--- src/rtl/adder_pkg.sv ---
// +-------------------------------------------------------------------------+
// | adder_pkg : shared FSM encoding and packet field offsets                 |
// | rev 1.0                                                                  |
// +-------------------------------------------------------------------------+
`default_nettype none

package adder_pkg;

  localparam logic [1:0] c_IDLE = 2'd0;
  localparam logic [1:0] c_BUSY = 2'd1;
  localparam logic [1:0] c_DONE = 2'd2;

  // Position of the SUB flag inside the header field
  localparam int c_SUB_BIT = 0;

  // Packet is {hdr, A, B, tag} with tag at the LSB end
  function automatic int b_lsb(input int tag_w);
    return tag_w;
  endfunction

  function automatic int a_lsb(input int width, input int tag_w);
    return tag_w + width;
  endfunction

  function automatic int hdr_lsb(input int width, input int tag_w);
    return tag_w + 2 * width;
  endfunction

endpackage

`default_nettype wire

--- src/rtl/pipelined_chunk_adder_chunk.sv ---
// +-------------------------------------------------------------------------+
// | chunk_adder : CHUNK-bit ripple chain of fulladder cells                  |
// | rev 1.0                                                                  |
// +-------------------------------------------------------------------------+
`default_nettype none

module fulladder (
  input  logic a,
  input  logic b,
  input  logic ci,
  output logic s,
  output logic co
);
  assign s  = a ^ b ^ ci;
  assign co = (a & b) | (ci & (a ^ b));
endmodule

module chunk_adder #(
  parameter int CHUNK = 8
) (
  input  logic [CHUNK-1:0] a,
  input  logic [CHUNK-1:0] b,
  input  logic             cin,
  output logic [CHUNK-1:0] sum,
  output logic             cout,
  output logic             c_msb
);

  logic [CHUNK:0] w_c;

  assign w_c[0] = cin;

  generate
    for (genvar i = 0; i < CHUNK; i++) begin : g_bit
      fulladder u_fa (
        .a  (a[i]),
        .b  (b[i]),
        .ci (w_c[i]),
        .s  (sum[i]),
        .co (w_c[i+1])
      );
    end
  endgenerate

  assign cout  = w_c[CHUNK];
  // Carry into the top bit of this chunk; only meaningful on the last chunk
  assign c_msb = w_c[CHUNK-1];

endmodule

`default_nettype wire

--- src/rtl/pipelined_chunk_adder.sv ---
// +-------------------------------------------------------------------------+
// | pipelined_chunk_adder : multi-cycle add/sub, CHUNK bits per clock        |
// | rev 1.0                                                                  |
// +-------------------------------------------------------------------------+
`default_nettype none

module pipelined_chunk_adder #(
  parameter int WIDTH = 64,
  parameter int CHUNK = 8,
  parameter int HDR_W = 16,
  parameter int TAG_W = 8
) (
  input  logic                          clk,
  input  logic                          rst,
  input  logic                          in_valid,
  output logic                          in_ready,
  input  logic [HDR_W+2*WIDTH+TAG_W-1:0] in_packet,
  output logic                          out_valid,
  input  logic                          out_ready,
  output logic [WIDTH-1:0]              out_sum,
  output logic                          out_co,
  output logic                          out_ovf,
  output logic [TAG_W-1:0]              out_tag,
  output logic                          busy
);
  import adder_pkg::*;

  localparam int NCHUNK    = WIDTH / CHUNK;
  localparam int IDX_W     = (NCHUNK > 1) ? $clog2(NCHUNK) : 1;
  localparam int c_B_LSB   = b_lsb(TAG_W);
  localparam int c_A_LSB   = a_lsb(WIDTH, TAG_W);
  localparam int c_HDR_LSB = hdr_lsb(WIDTH, TAG_W);
  localparam logic [IDX_W-1:0] c_LAST_IDX = IDX_W'(NCHUNK - 1);

  logic [1:0]             r_state;
  logic [WIDTH-1:0]       r_a;
  logic [WIDTH-1:0]       r_b;
  logic [WIDTH-1:0]       r_acc;
  logic                   r_carry;
  logic [IDX_W-1:0]       r_idx;
  logic [TAG_W-1:0]       r_tag;

  logic                   w_sub;
  logic                   w_accept;
  logic                   w_last;
  logic [CHUNK-1:0]       w_csum;
  logic                   w_cout;
  logic                   w_cmsb;
  logic [WIDTH+CHUNK-1:0] w_cat;
  logic [WIDTH-1:0]       w_acc_next;

  assign w_sub     = in_packet[c_HDR_LSB + c_SUB_BIT];
  assign in_ready  = (r_state == c_IDLE) | ((r_state == c_DONE) & out_ready);
  assign w_accept  = in_valid & in_ready;
  assign out_valid = (r_state == c_DONE);
  assign busy      = (r_state == c_BUSY);
  assign w_last    = (r_idx == c_LAST_IDX);

  // Operands shift down one chunk per cycle; sum chunks shift in from the top
  assign w_cat      = {w_csum, r_acc};
  assign w_acc_next = w_cat[WIDTH+CHUNK-1:CHUNK];

  chunk_adder #(.CHUNK(CHUNK)) u_chunk (
    .a     (r_a[CHUNK-1:0]),
    .b     (r_b[CHUNK-1:0]),
    .cin   (r_carry),
    .sum   (w_csum),
    .cout  (w_cout),
    .c_msb (w_cmsb)
  );

  always_ff @(posedge clk) begin
    if (rst) begin
      r_state <= c_IDLE;
      r_idx   <= '0;
      out_sum <= '0;
      out_co  <= 1'b0;
      out_ovf <= 1'b0;
      out_tag <= '0;
    end else if (w_accept) begin
      r_a     <= in_packet[c_A_LSB +: WIDTH];
      r_b     <= w_sub ? ~in_packet[c_B_LSB +: WIDTH] : in_packet[c_B_LSB +: WIDTH];
      r_carry <= w_sub;
      r_tag   <= in_packet[TAG_W-1:0];
      r_idx   <= '0;
      r_state <= c_BUSY;
    end else if (r_state == c_BUSY) begin
      r_a     <= r_a >> CHUNK;
      r_b     <= r_b >> CHUNK;
      r_acc   <= w_acc_next;
      r_carry <= w_cout;
      r_idx   <= r_idx + IDX_W'(1);
      if (w_last) begin
        out_sum <= w_acc_next;
        out_co  <= w_cout;
        out_ovf <= w_cmsb ^ w_cout;
        out_tag <= r_tag;
        r_state <= c_DONE;
      end
    end else if ((r_state != c_DONE) || out_ready) begin
      // Also recovers from the unused encoding
      r_state <= c_IDLE;
    end
  end

endmodule

`default_nettype wire
--- config.mk ---
export PLATFORM = ihp-sg13g2
export DESIGN_NAME = pipelined_chunk_adder
export DESIGN_NICKNAME = d
export VERILOG_FILES = /design/src/rtl/adder_pkg.sv /design/src/rtl/pipelined_chunk_adder_chunk.sv /design/src/rtl/pipelined_chunk_adder.sv
export SDC_FILE = /design/constraint.sdc
export NUM_CORES = 1
export LEC_CHECK = 0
export BUFFER_PORTS_ARGS = -buffer_cell sg13g2_buf_2
export CAP_MARGIN = 20
export CORE_UTILIZATION = 33
export DETAILED_ROUTE_END_ITERATION = 10
export MAX_ROUTING_LAYER = Metal4
export PLACE_DENSITY_LB_ADDON = 0.1
export SYNTH_ARGS = -nofsm -noshare
export SYNTH_HDL_FRONTEND = slang
export SYNTH_SLANG_ARGS = --single-unit
export TNS_END_PERCENT = 20
--- constraint.sdc ---
create_clock -name clk -period 2.7 [get_ports clk]
set_clock_uncertainty 0.15 [all_clocks]
set_input_delay 0.135 -clock clk [delete_from_list [all_inputs] [get_ports clk]]
set_output_delay 0.135 -clock clk [all_outputs]
set_load 0.05 [all_outputs]
==> results of run 1 <==
==> worst max-delay path: stages <==
cell and delay [ns]:
dlygate4sd3_1 0.36, buf_2 0.09, nand2b_1 0.09, nand3_1 0.21, buf_2 0.19, buf_1 0.15, buf_1 0.15, buf_1 0.16
buf_1 0.16, nor2_1 0.09, a21oi_1 0.05, o21ai_1 0.09
==> repair_timing <==
item | in CTS | in global routing
setup endpoints to repair | 0 | 0
hold endpoints to repair | 136 | 0
hold buffers | 136 | 0
==> metrics by stage <==
step                instance area, sq um  instances  utilization [%]
global route                       31700       2042            44.89
finish                             31700       2042            44.89
global placement                   27460       1857            38.88
detailed placement                 27460       1857            38.88
CTS                                31700       2042            44.89
floorplan                          25580       1607                -
==> where the power goes <==
group / total [mW] / switching, mW / internal (mW)
Combinational: 1.29 / 0.617 / 0.674
Clock: 3.63 / 1.24 / 2.39
Sequential: 6.94 / 0.385 / 6.56
==> state kept, by name (all words and copies together) (netlist names) <==
name and flops:
r_tag 8, out_ovf 1, r_acc 56, out_tag 8, out_co 1, out_sum 64
r_idx 3, r_b 64, r_a 64, r_state 2, r_carry 1
==> cell type report <==
cell class	instances	area [sq um]
fillers	4301	38910
flip-flops and latches	272	13330
multi-input cells	936	9018
repair buffers	496	5260
clock buffers	49	2027
tie cells	272	1974
inverters	17	99.79
==> logic make-up (layout without fill, tap and decap cells) <==
logic type / count (synthesis) / after routing
AND/OR/NAND/NOR: 447 / 447
other: 1 / 272
XOR/XNOR: 81 / 81
buffers and inverters: 127 / 562
flip-flops: 272 / 272
AO/OA/AOI/OAI: 347 / 347
multiplexers: 61 / 61
==> how the worst max path moves through the flow <==
stage,start,cells past startpoint,endpoint,slack [ns]
6_report,out_ready,12,r_b[31]$_DFFE_PP_,0.80
5_1_grt,r_state[1]$_SDFFE_PP0P_,10,r_b[31]$_DFFE_PP_,0.59
4_1_cts,out_ready,12,r_b[31]$_DFFE_PP_,0.78
3_5_place_dp,r_state[1]$_SDFFE_PP0P_,10,r_b[31]$_DFFE_PP_,0.81
3_3_place_gp,r_state[1]$_SDFFE_PP0P_,10,r_b[31]$_DFFE_PP_,0.83
2_1_floorplan,r_state[1]$_SDFFE_PP0P_,9,r_a[28]$_DFFE_PP_,1.35
==> metal layers <==
| layer | wire length [microns] | vias up |
|---|---|---|
| Metal5 | 0 | - |
| Metal4 | 284 | 0 |
| Metal3 | 22280 | 36 |
| Metal2 | 26700 | 4502 |
| Metal1 | - | 5802 |
==> cells in the mapped netlist (11+ instances only) <==
master	instances	area share [%]
o21ai_1	149	5.7
buf_1	32	0.98
buf_8	11	1.1
buf_4	12	0.74
dfrbpq_1	272	56
inv_1	15	0.35
nand3_1	25	0.96
mux2_1	61	4.7
and2_1	58	2.2
nor2_1	62	1.9
xnor2_1	72	4.4
nand2_1	264	8.1
buf_2	55	2.1
a21oi_1	188	7.2
==> impl_metrics.json, run 1 <==
{
  "nets": 2194,
  "clockRootBuffer": "buf_8",
  "syn_avg_cell_area_sq_um": 17.68,
  "leakagePower_nw": 2615,
  "muxShareOfSynthArea_pct": 4.687,
  "initial_core_util_pct": 33.44,
  "clk_path_buf_depth": 3,
  "drv_fanout": 0,
  "seq_area_frac_synth_pct": 56.43,
  "htreeDepth": 3,
  "crit_type": "in -> reg",
  "slew_headroom_pct": 82.94,
  "hold_viol": 0,
  "grt_pass1_vias": 11220,
  "wirelength_microns": 49270,
  "ys.flop_type": "dfrbpq_1",
  "rr_startpoint": "r_state[1]$_SDFFE_PP0P_",
  "powerDensity_nw_per_um2": 374.3,
  "critical_path_arrival_ns": 1.93,
  "metal3_usage_pct": 11.51,
  "grt_first_pass_wirelength_microns": 76180,
  "synthesis.area_sq_um": 23610,
  "setup_violations": 0,
  "drtAntennaViolNets": 0,
  "drive_above_1_share_pct": 14.20,
  "place_congestion": 0.6775,
  "cts_tree": "built",
  "grt_max_degree": 9,
  "dieWidth_microns": 302.5,
  "synth-simple-area-share_pct": 15.04,
  "layout_common_cells": "dfrbpq_1 (272), tiehi (272), nand2_1 (264), buf_2 (222), a21oi_1 (188)",
  "cts_resized": 0,
  "post-cts-setup-buffers": 0,
  "antenna_found_initial": 0,
  "maxSlewViolCount": 0,
  "cts_sinks": 272,
  "critPathMaxFanout": 8,
  "num_rows": 70,
  "hp-class": "in -> reg",
  "synthXorXnorAreaFrac_pct": 4.979,
  "worst_hold_startpoint": "in_packet[10]",
  "p_total_mw": 11.87,
  "dpl.hpwl_microns": 38170,
  "grt.busiest_layer": "Metal2",
  "fin_ws_ns": 0.7997,
  "metal4_usage_pct": 0.03232,
  "ir_drop_uv": 4735,
  "grt-ovfl-total": 0,
  "dp_slack_ns": 0.8061,
  "core_region_area_sq_um": 70620,
  "crit_required_ns": 2.73,
  "grt_setup_unrepaired": "false",
  "drt_iter0_markers": 350,
  "route.detailed.drc": 0,
  "hold_end": "r_b[2]$_DFFE_PP_",
  "port_buffers": 217,
  "critPathLaunchType": "input port",
  "clk_latency_ns": 0.31,
  "tns_ns": 0,
  "fmax_ghz": 0.5262,
  "synth_cell_types": 35,
  "viasPerCell": 5.064,
  "critPathCaptureType": "flop",
  "via_count": 10340,
  "worst_pin_slew_ns": 0.4278,
  "synthCells": 1336,
  "min_period_ns": 1.900,
  "r2r_cells": 10,
  "whs_ns": 0.003181,
  "worst_r2r_endpoint": "r_b[31]$_DFFE_PP_",
  "firstDrtPassIters": 5,
  "post-route-period-util_pct": 70.38,
  "synth_compound_area_share_pct": 13.48,
  "die_area_sq_um": 91510,
  "max_cap_violations": 0,
  "reg2reg_setup_slack_ns": 0.83,
  "die_h_microns": 302.5,
  "synth_comb_area_leader": "simple AND/OR/NAND/NOR gates",
  "path_clk_slew_ns": 0.03,
  "metal2_usage_pct": 16.92,
  "grt_use_total_pct": 9.653,
  "ys_warn_count": 1,
  "io_pins": 233,
  "status": "completed",
  "cts_buffers": 43,
  "nWellTaps": 0,
  "hold_depth": 5,
  "synth_seq_cells": 272,
  "areaGrowthSynthToFinish_pct": 34.25,
  "wl_per_cell_microns": 24.13,
  "diodes": 0
}
No activity file was read; power rests on OpenSTA's default activity.
==> inputs of run 2 (changes only) <==
clock period = 1.9 ns   (was 2.7 ns; I/O delays follow)
==> run 2 against run 1 <==
Net effect:
- first-iteration DRC count is 16% lower
- setup slack got worse by 0.51 ns
- clock power up 42%
- sequential share of layout area down 0.42 points
- clock-buffer cell count stayed put
- final cell count up 1.2%
- combinational power is 45% higher
- register-to-register slack got worse by 0.51 ns
- wire length rose by 0.62%
- global-route usage increased by 0.10 points
- sequential cell count unchanged
- largest cell class unchanged
- largest power group unchanged
==> impl_metrics.json, run 2 (same netlist as run 1, synthesis figures left out) <==
{
  "io_pins": 233,
  "maxSlewViolCount": 0,
  "clk_latency_ns": 0.31,
  "post-route-period-util_pct": 84.92,
  "nets": 2219,
  "areaGrowthSynthToFinish_pct": 35.60,
  "clk_path_buf_depth": 3,
  "die_h_microns": 302.5,
  "status": "completed",
  "crit_required_ns": 1.92,
  "clkPwrFrac_pct": 30.6,
  "cts_resized": 0,
  "num_rows": 70,
  "grt_first_pass_wirelength_microns": 76960,
  "critPathCaptureType": "flop",
  "firstDrtPassIters": 4,
  "setup_violations": 0,
  "path_clk_slew_ns": 0.03,
  "htreeDepth": 3,
  "die_area_sq_um": 91510,
  "worst_pin_slew_ns": 0.3370,
  "top_regs": "out_sum x64, r_a x64, r_b x64",
  "hold_viol": 0,
  "nWellTaps": 0,
  "port_buffers": 217,
  "critPathLaunchType": "input port",
  "wl_per_cell_microns": 23.98,
  "whs_ns": 0.04854,
  "dpl.hpwl_microns": 38370,
  "seqPwrFrac_pct": 58.4,
  "wl_metal3_microns": 22340,
  "drt_iter0_markers": 293,
  "critical_path_arrival_ns": 1.64,
  "grt_pass1_vias": 11280,
  "power.share.switching_pct": 18.93,
  "ir_drop_uv": 9784,
  "layout_common_cells": "dfrbpq_1 (272), tiehi (272), nand2_1 (264), buf_2 (225), a21oi_1 (188)",
  "grt_use_total_pct": 9.757,
  "max_cap_violations": 0,
  "tns_ns": 0,
  "initial_core_util_pct": 33.44,
  "cts_buffers": 43,
  "drtAntennaViolNets": 0,
  "diodes": 0,
  "wirelength_microns": 49580,
  "metal2_usage_pct": 17.38,
  "metal3_usage_pct": 11.44,
  "grt.busiest_layer": "Metal2",
  "cts_tree": "built",
  "min_period_ns": 1.613,
  "internal_power_mw": 13.70,
  "core_region_area_sq_um": 70620,
  "slew_headroom_pct": 86.56,
  "fin_cells": 2067,
  "fmax_ghz": 0.6198,
  "viasPerCell": 4.998,
  "cts_sinks": 272,
  "leakagePower_nw": 2610,
  "powerDensity_nw_per_um2": 527.8,
  "dieWidth_microns": 302.5,
  "p_sw_mw": 3.199,
  "drv_fanout": 0,
  "grt_setup_unrepaired": "false",
  "metal4_usage_pct": 0,
  "drive_above_1_share_pct": 14.51,
  "crit_type": "in -> reg",
  "critPathMaxFanout": 8,
  "route.detailed.drc": 0,
  "pwr-share-comb_pct": 11.1,
  "place_congestion": 0.6618,
  "grt-ovfl-total": 0,
  "wl_metal2_microns": 27000,
  "grt_max_degree": 9,
  "wl_metal4_microns": 233,
  "dp_cells": 1879,
  "via_count": 10330,
  "antenna_found_initial": 0,
  "clockRootBuffer": "buf_8",
  "hp-class": "in -> reg"
}
run 2: worst max-delay path: stages:
cell and delay, ns:
dlygate4sd3_1 0.34, buf_2 0.15, inv_4 0.05, o21ai_1 0.06
a21o_1 0.22, buf_8 0.15, buf_8 0.08, buf_1 0.15
buf_1 0.20, nand2_1 0.08, o21ai_1 0.04
run 2: power by group through the flow:
stage,logic (mW),registers [mW],clock network (mW)
6_report,1.87,9.87,5.16
5_1_grt,2.12,10.0,5.50
4_1_cts,1.89,9.91,5.27
3_5_place_dp,1.70,9.97,0
3_3_place_gp,1.68,9.95,0
2_1_floorplan,1.38,9.68,0
run 2: stage by stage:
step / setup slack (ns) / instance area (sq um) / utilization, % / power, mW
6_report: 0.2866 / 32020 / 45.35 / 16.90
5_1_grt: 0.09579 / 32020 / 45.35 / 17.62
4_1_cts: 0.2592 / 32020 / 45.35 / 17.06
3_5_place_dp: 0.2685 / 27730 / 39.26 / 11.67
3_3_place_gp: 0.3058 / 27720 / 39.25 / 11.63
2_1_floorplan: 0.5460 / 25580 / - / 11.06
run 2: final timing paths:
path | slack [ns] | end | cells after the start | from
setup reg to reg | 0.32 | r_a[41]$_DFFE_PP_ | 7 | r_state[1]$_SDFFE_PP0P_
setup / recovery | 0.29 | r_b[30]$_DFFE_PP_ | 11 | rst
hold reg to reg | 0.13 | r_a[36]$_DFFE_PP_ | 2 | r_a[36]$_DFFE_PP_
hold / removal | 0.05 | r_b[17]$_DFFE_PP_ | 5 | in_packet[136]
run 2: final cells by class:
class	count	area [sq um]
Tie cell	272	1974
Sequential cell	272	13330
Timing Repair Buffer	521	5579
Inverter	17	99.79
Fill cell	4229	38590
Multi-Input combinational cell	936	9018
Clock buffer	49	2027
run 2: per-layer routing:
metal / vias to the layer above / part of all wire, %
Metal5: - / 0
Metal4: 0 / 0.47
Metal3: 37 / 45
Metal2: 4426 / 54
Metal1: 5867 / -
run 2: timing repair:
| item | CTS | global route |
|---|---|---|
| hold buffers | 139 | 0 |
| setup buffers | 0 | 0 |
| endpoints found under the hold margin | 142 | 0 |
==> inputs of run 3 (changes only) <==
clock period = 1.5 ns   (was 1.9 ns; I/O delays follow)
==> run 3 against run 2 <==
Net effect:
- sequential cell count is the same
- combinational power grew 31%
- critical path depth shrank 1
- sequential share of layout area shrank 0.43 points
- cell area grew 1.0%
- setup slack lost 0.18 ns
- critical path type unchanged
==> impl_metrics.json, run 3 (same netlist as run 1, synthesis figures left out) <==
{
  "status": "completed",
  "areaGrowthSynthToFinish_pct": 37.03,
  "die_h_microns": 302.5,
  "clkPwrFrac_pct": 30.4,
  "cts_buffers": 43,
  "hold_depth": 6,
  "grt_use_total_pct": 9.683,
  "p_sw_mw": 4.040,
  "fin_ws_ns": 0.1020,
  "slowest_stage": "dlygate4sd3_1",
  "initial_core_util_pct": 33.44,
  "final_area_sq_um": 32360,
  "path_cells": "dlygate4sd3_1 -> buf_2 -> nand2b_1 -> nand3_1 -> buf_8 -> buf_1 -> buf_2 -> and2_1 -> a21oi_1 -> o21ai_1",
  "crit_required_ns": 1.53,
  "min_period_ns": 1.398,
  "grt_setup_unrepaired": "true",
  "r2r_cells": 7,
  "die_area_sq_um": 91510,
  "wl_per_cell_microns": 23.77,
  "cpMostUsedCell": "buf_2",
  "hold_viol": 0,
  "fmax_ghz": 0.7153,
  "drv_fanout": 0,
  "clockRootBuffer": "buf_8",
  "critical_path_arrival_ns": 1.43,
  "p_total_mw": 21.44,
  "firstDrtPassIters": 4,
  "fin_cells": 2082,
  "crit_family": "buffers and inverters",
  "critPathLaunchType": "input port",
  "layout_common_cells": "dfrbpq_1 (272), tiehi (272), nand2_1 (264), buf_2 (254), a21oi_1 (188)",
  "setup_violations": 0,
  "powerDensity_nw_per_um2": 662.7,
  "cts_tree": "built",
  "dieWidth_microns": 302.5,
  "via_count": 10440,
  "clk_latency_ns": 0.31,
  "grt_pass1_vias": 11460,
  "top_regs": "out_sum x64, r_a x64, r_b x64",
  "critPathMaxFanout": 8,
  "post-route-period-util_pct": 93.20,
  "leakagePower_nw": 2590,
  "hp-class": "in -> reg",
  "drtAntennaViolNets": 0,
  "path_clk_slew_ns": 0.03,
  "slew_headroom_pct": 89.16,
  "drive_above_1_share_pct": 16.62,
  "max_cap_violations": 0,
  "route.detailed.drc": 0,
  "tns_ns": 0,
  "maxSlewViolCount": 0,
  "nets": 2234,
  "worst_pin_slew_ns": 0.2718,
  "slowest_delay_ns": 0.37,
  "seqPwrFrac_pct": 58.2,
  "dp_cells": 1893,
  "grt_max_degree": 9,
  "viasPerCell": 5.014,
  "htreeDepth": 3,
  "critPathCaptureType": "flop",
  "grt-ovfl-total": 0,
  "port_buffers": 217,
  "clk_path_buf_depth": 3,
  "num_rows": 70,
  "crit_type": "in -> reg",
  "nWellTaps": 0,
  "core_region_area_sq_um": 70620,
  "ir_drop_uv": 19450,
  "dpl.hpwl_microns": 38500,
  "dpl_cell_area_sq_um": 28020,
  "drt_iter0_markers": 334,
  "diodes": 0,
  "grt_first_pass_wirelength_microns": 76740,
  "pwr-share-comb_pct": 11.4,
  "wirelength_microns": 49490,
  "place_congestion": 0.6713,
  "io_pins": 233,
  "cts_sinks": 272,
  "internal_power_mw": 17.40,
  "fillers": 4237,
  "cp.depth": 10,
  "dp_slack_ns": 0.1132,
  "power.share.switching_pct": 18.84,
  "antenna_found_initial": 0,
  "path_buf_inv": 5
}
run 3: changes by cell type in the layout (fill, tap and decap cells not counted), sizes merged:
cell / before / now
buf: 431 / 446
run 3: area by class of cell:
class                           instances  area, sq um  area share (%)
Clock buffer                           49         2027           6.263
Inverter                               17        99.79          0.3084
Multi-Input combinational cell        936         9027           27.90
Sequential cell                       272        13330           41.18
Tie cell                              272         1974           6.101
Timing Repair Buffer                  536         5906           18.25
run 3: metrics by stage:
step	hold WS [ns]	utilization [%]
after floorplan	0.03530	-
after global placement	0.1034	39.68
after detailed placement	0.1067	39.68
after CTS	0.09053	45.76
after global routing	0.1320	45.82
final	0.1214	45.82
run 3: tightest hold or removal path, stage by stage:
cell and delay (ns):
buf_2 0.14, buf_8 0.12, xnor2_1 0.07, nor2_1 0.03
a21oi_1 0.04, o21ai_1 0.05
run 3: final timing paths:
check,from,end,slack (ns)
worst max-delay path,out_ready,r_a[32]$_DFFE_PP_,0.10
worst min-delay path,in_packet[136],r_b[30]$_DFFE_PP_,0.12
worst max register to register,r_idx[1]$_SDFFE_PP0P_,out_sum[28]$_SDFFE_PP0P_,0.14
worst min register to register,r_a[18]$_DFFE_PP_,r_a[18]$_DFFE_PP_,0.13
run 3: layer usage:
metal	track usage, %	part of all wire (%)	vias up	wire length (microns)
Metal1	-	-	5891	-
Metal2	17.00	54	4498	26690
Metal3	11.55	45	50	22350
Metal4	0	0.92	0	453
Metal5	-	0	-	0
run 3: timing repair:
| action | 4_1_cts | 5_1_grt |
|---|---|---|
| resized for setup | 0 | 15 |
| hold endpoints to repair | 142 | 0 |
| hold buffers | 139 | 0 |
| setup buffers | 0 | 1 |
| setup endpoints to repair | 0 | 45 |
run 3: power groups by stage:
stage	clock network (mW)	logic, mW	registers [mW]
6_report	6.53	2.45	12.5
5_1_grt	6.91	2.77	12.6
4_1_cts	6.66	2.46	12.5
3_5_place_dp	0	2.22	12.6
3_3_place_gp	0	2.20	12.6
2_1_floorplan	0	1.75	12.3
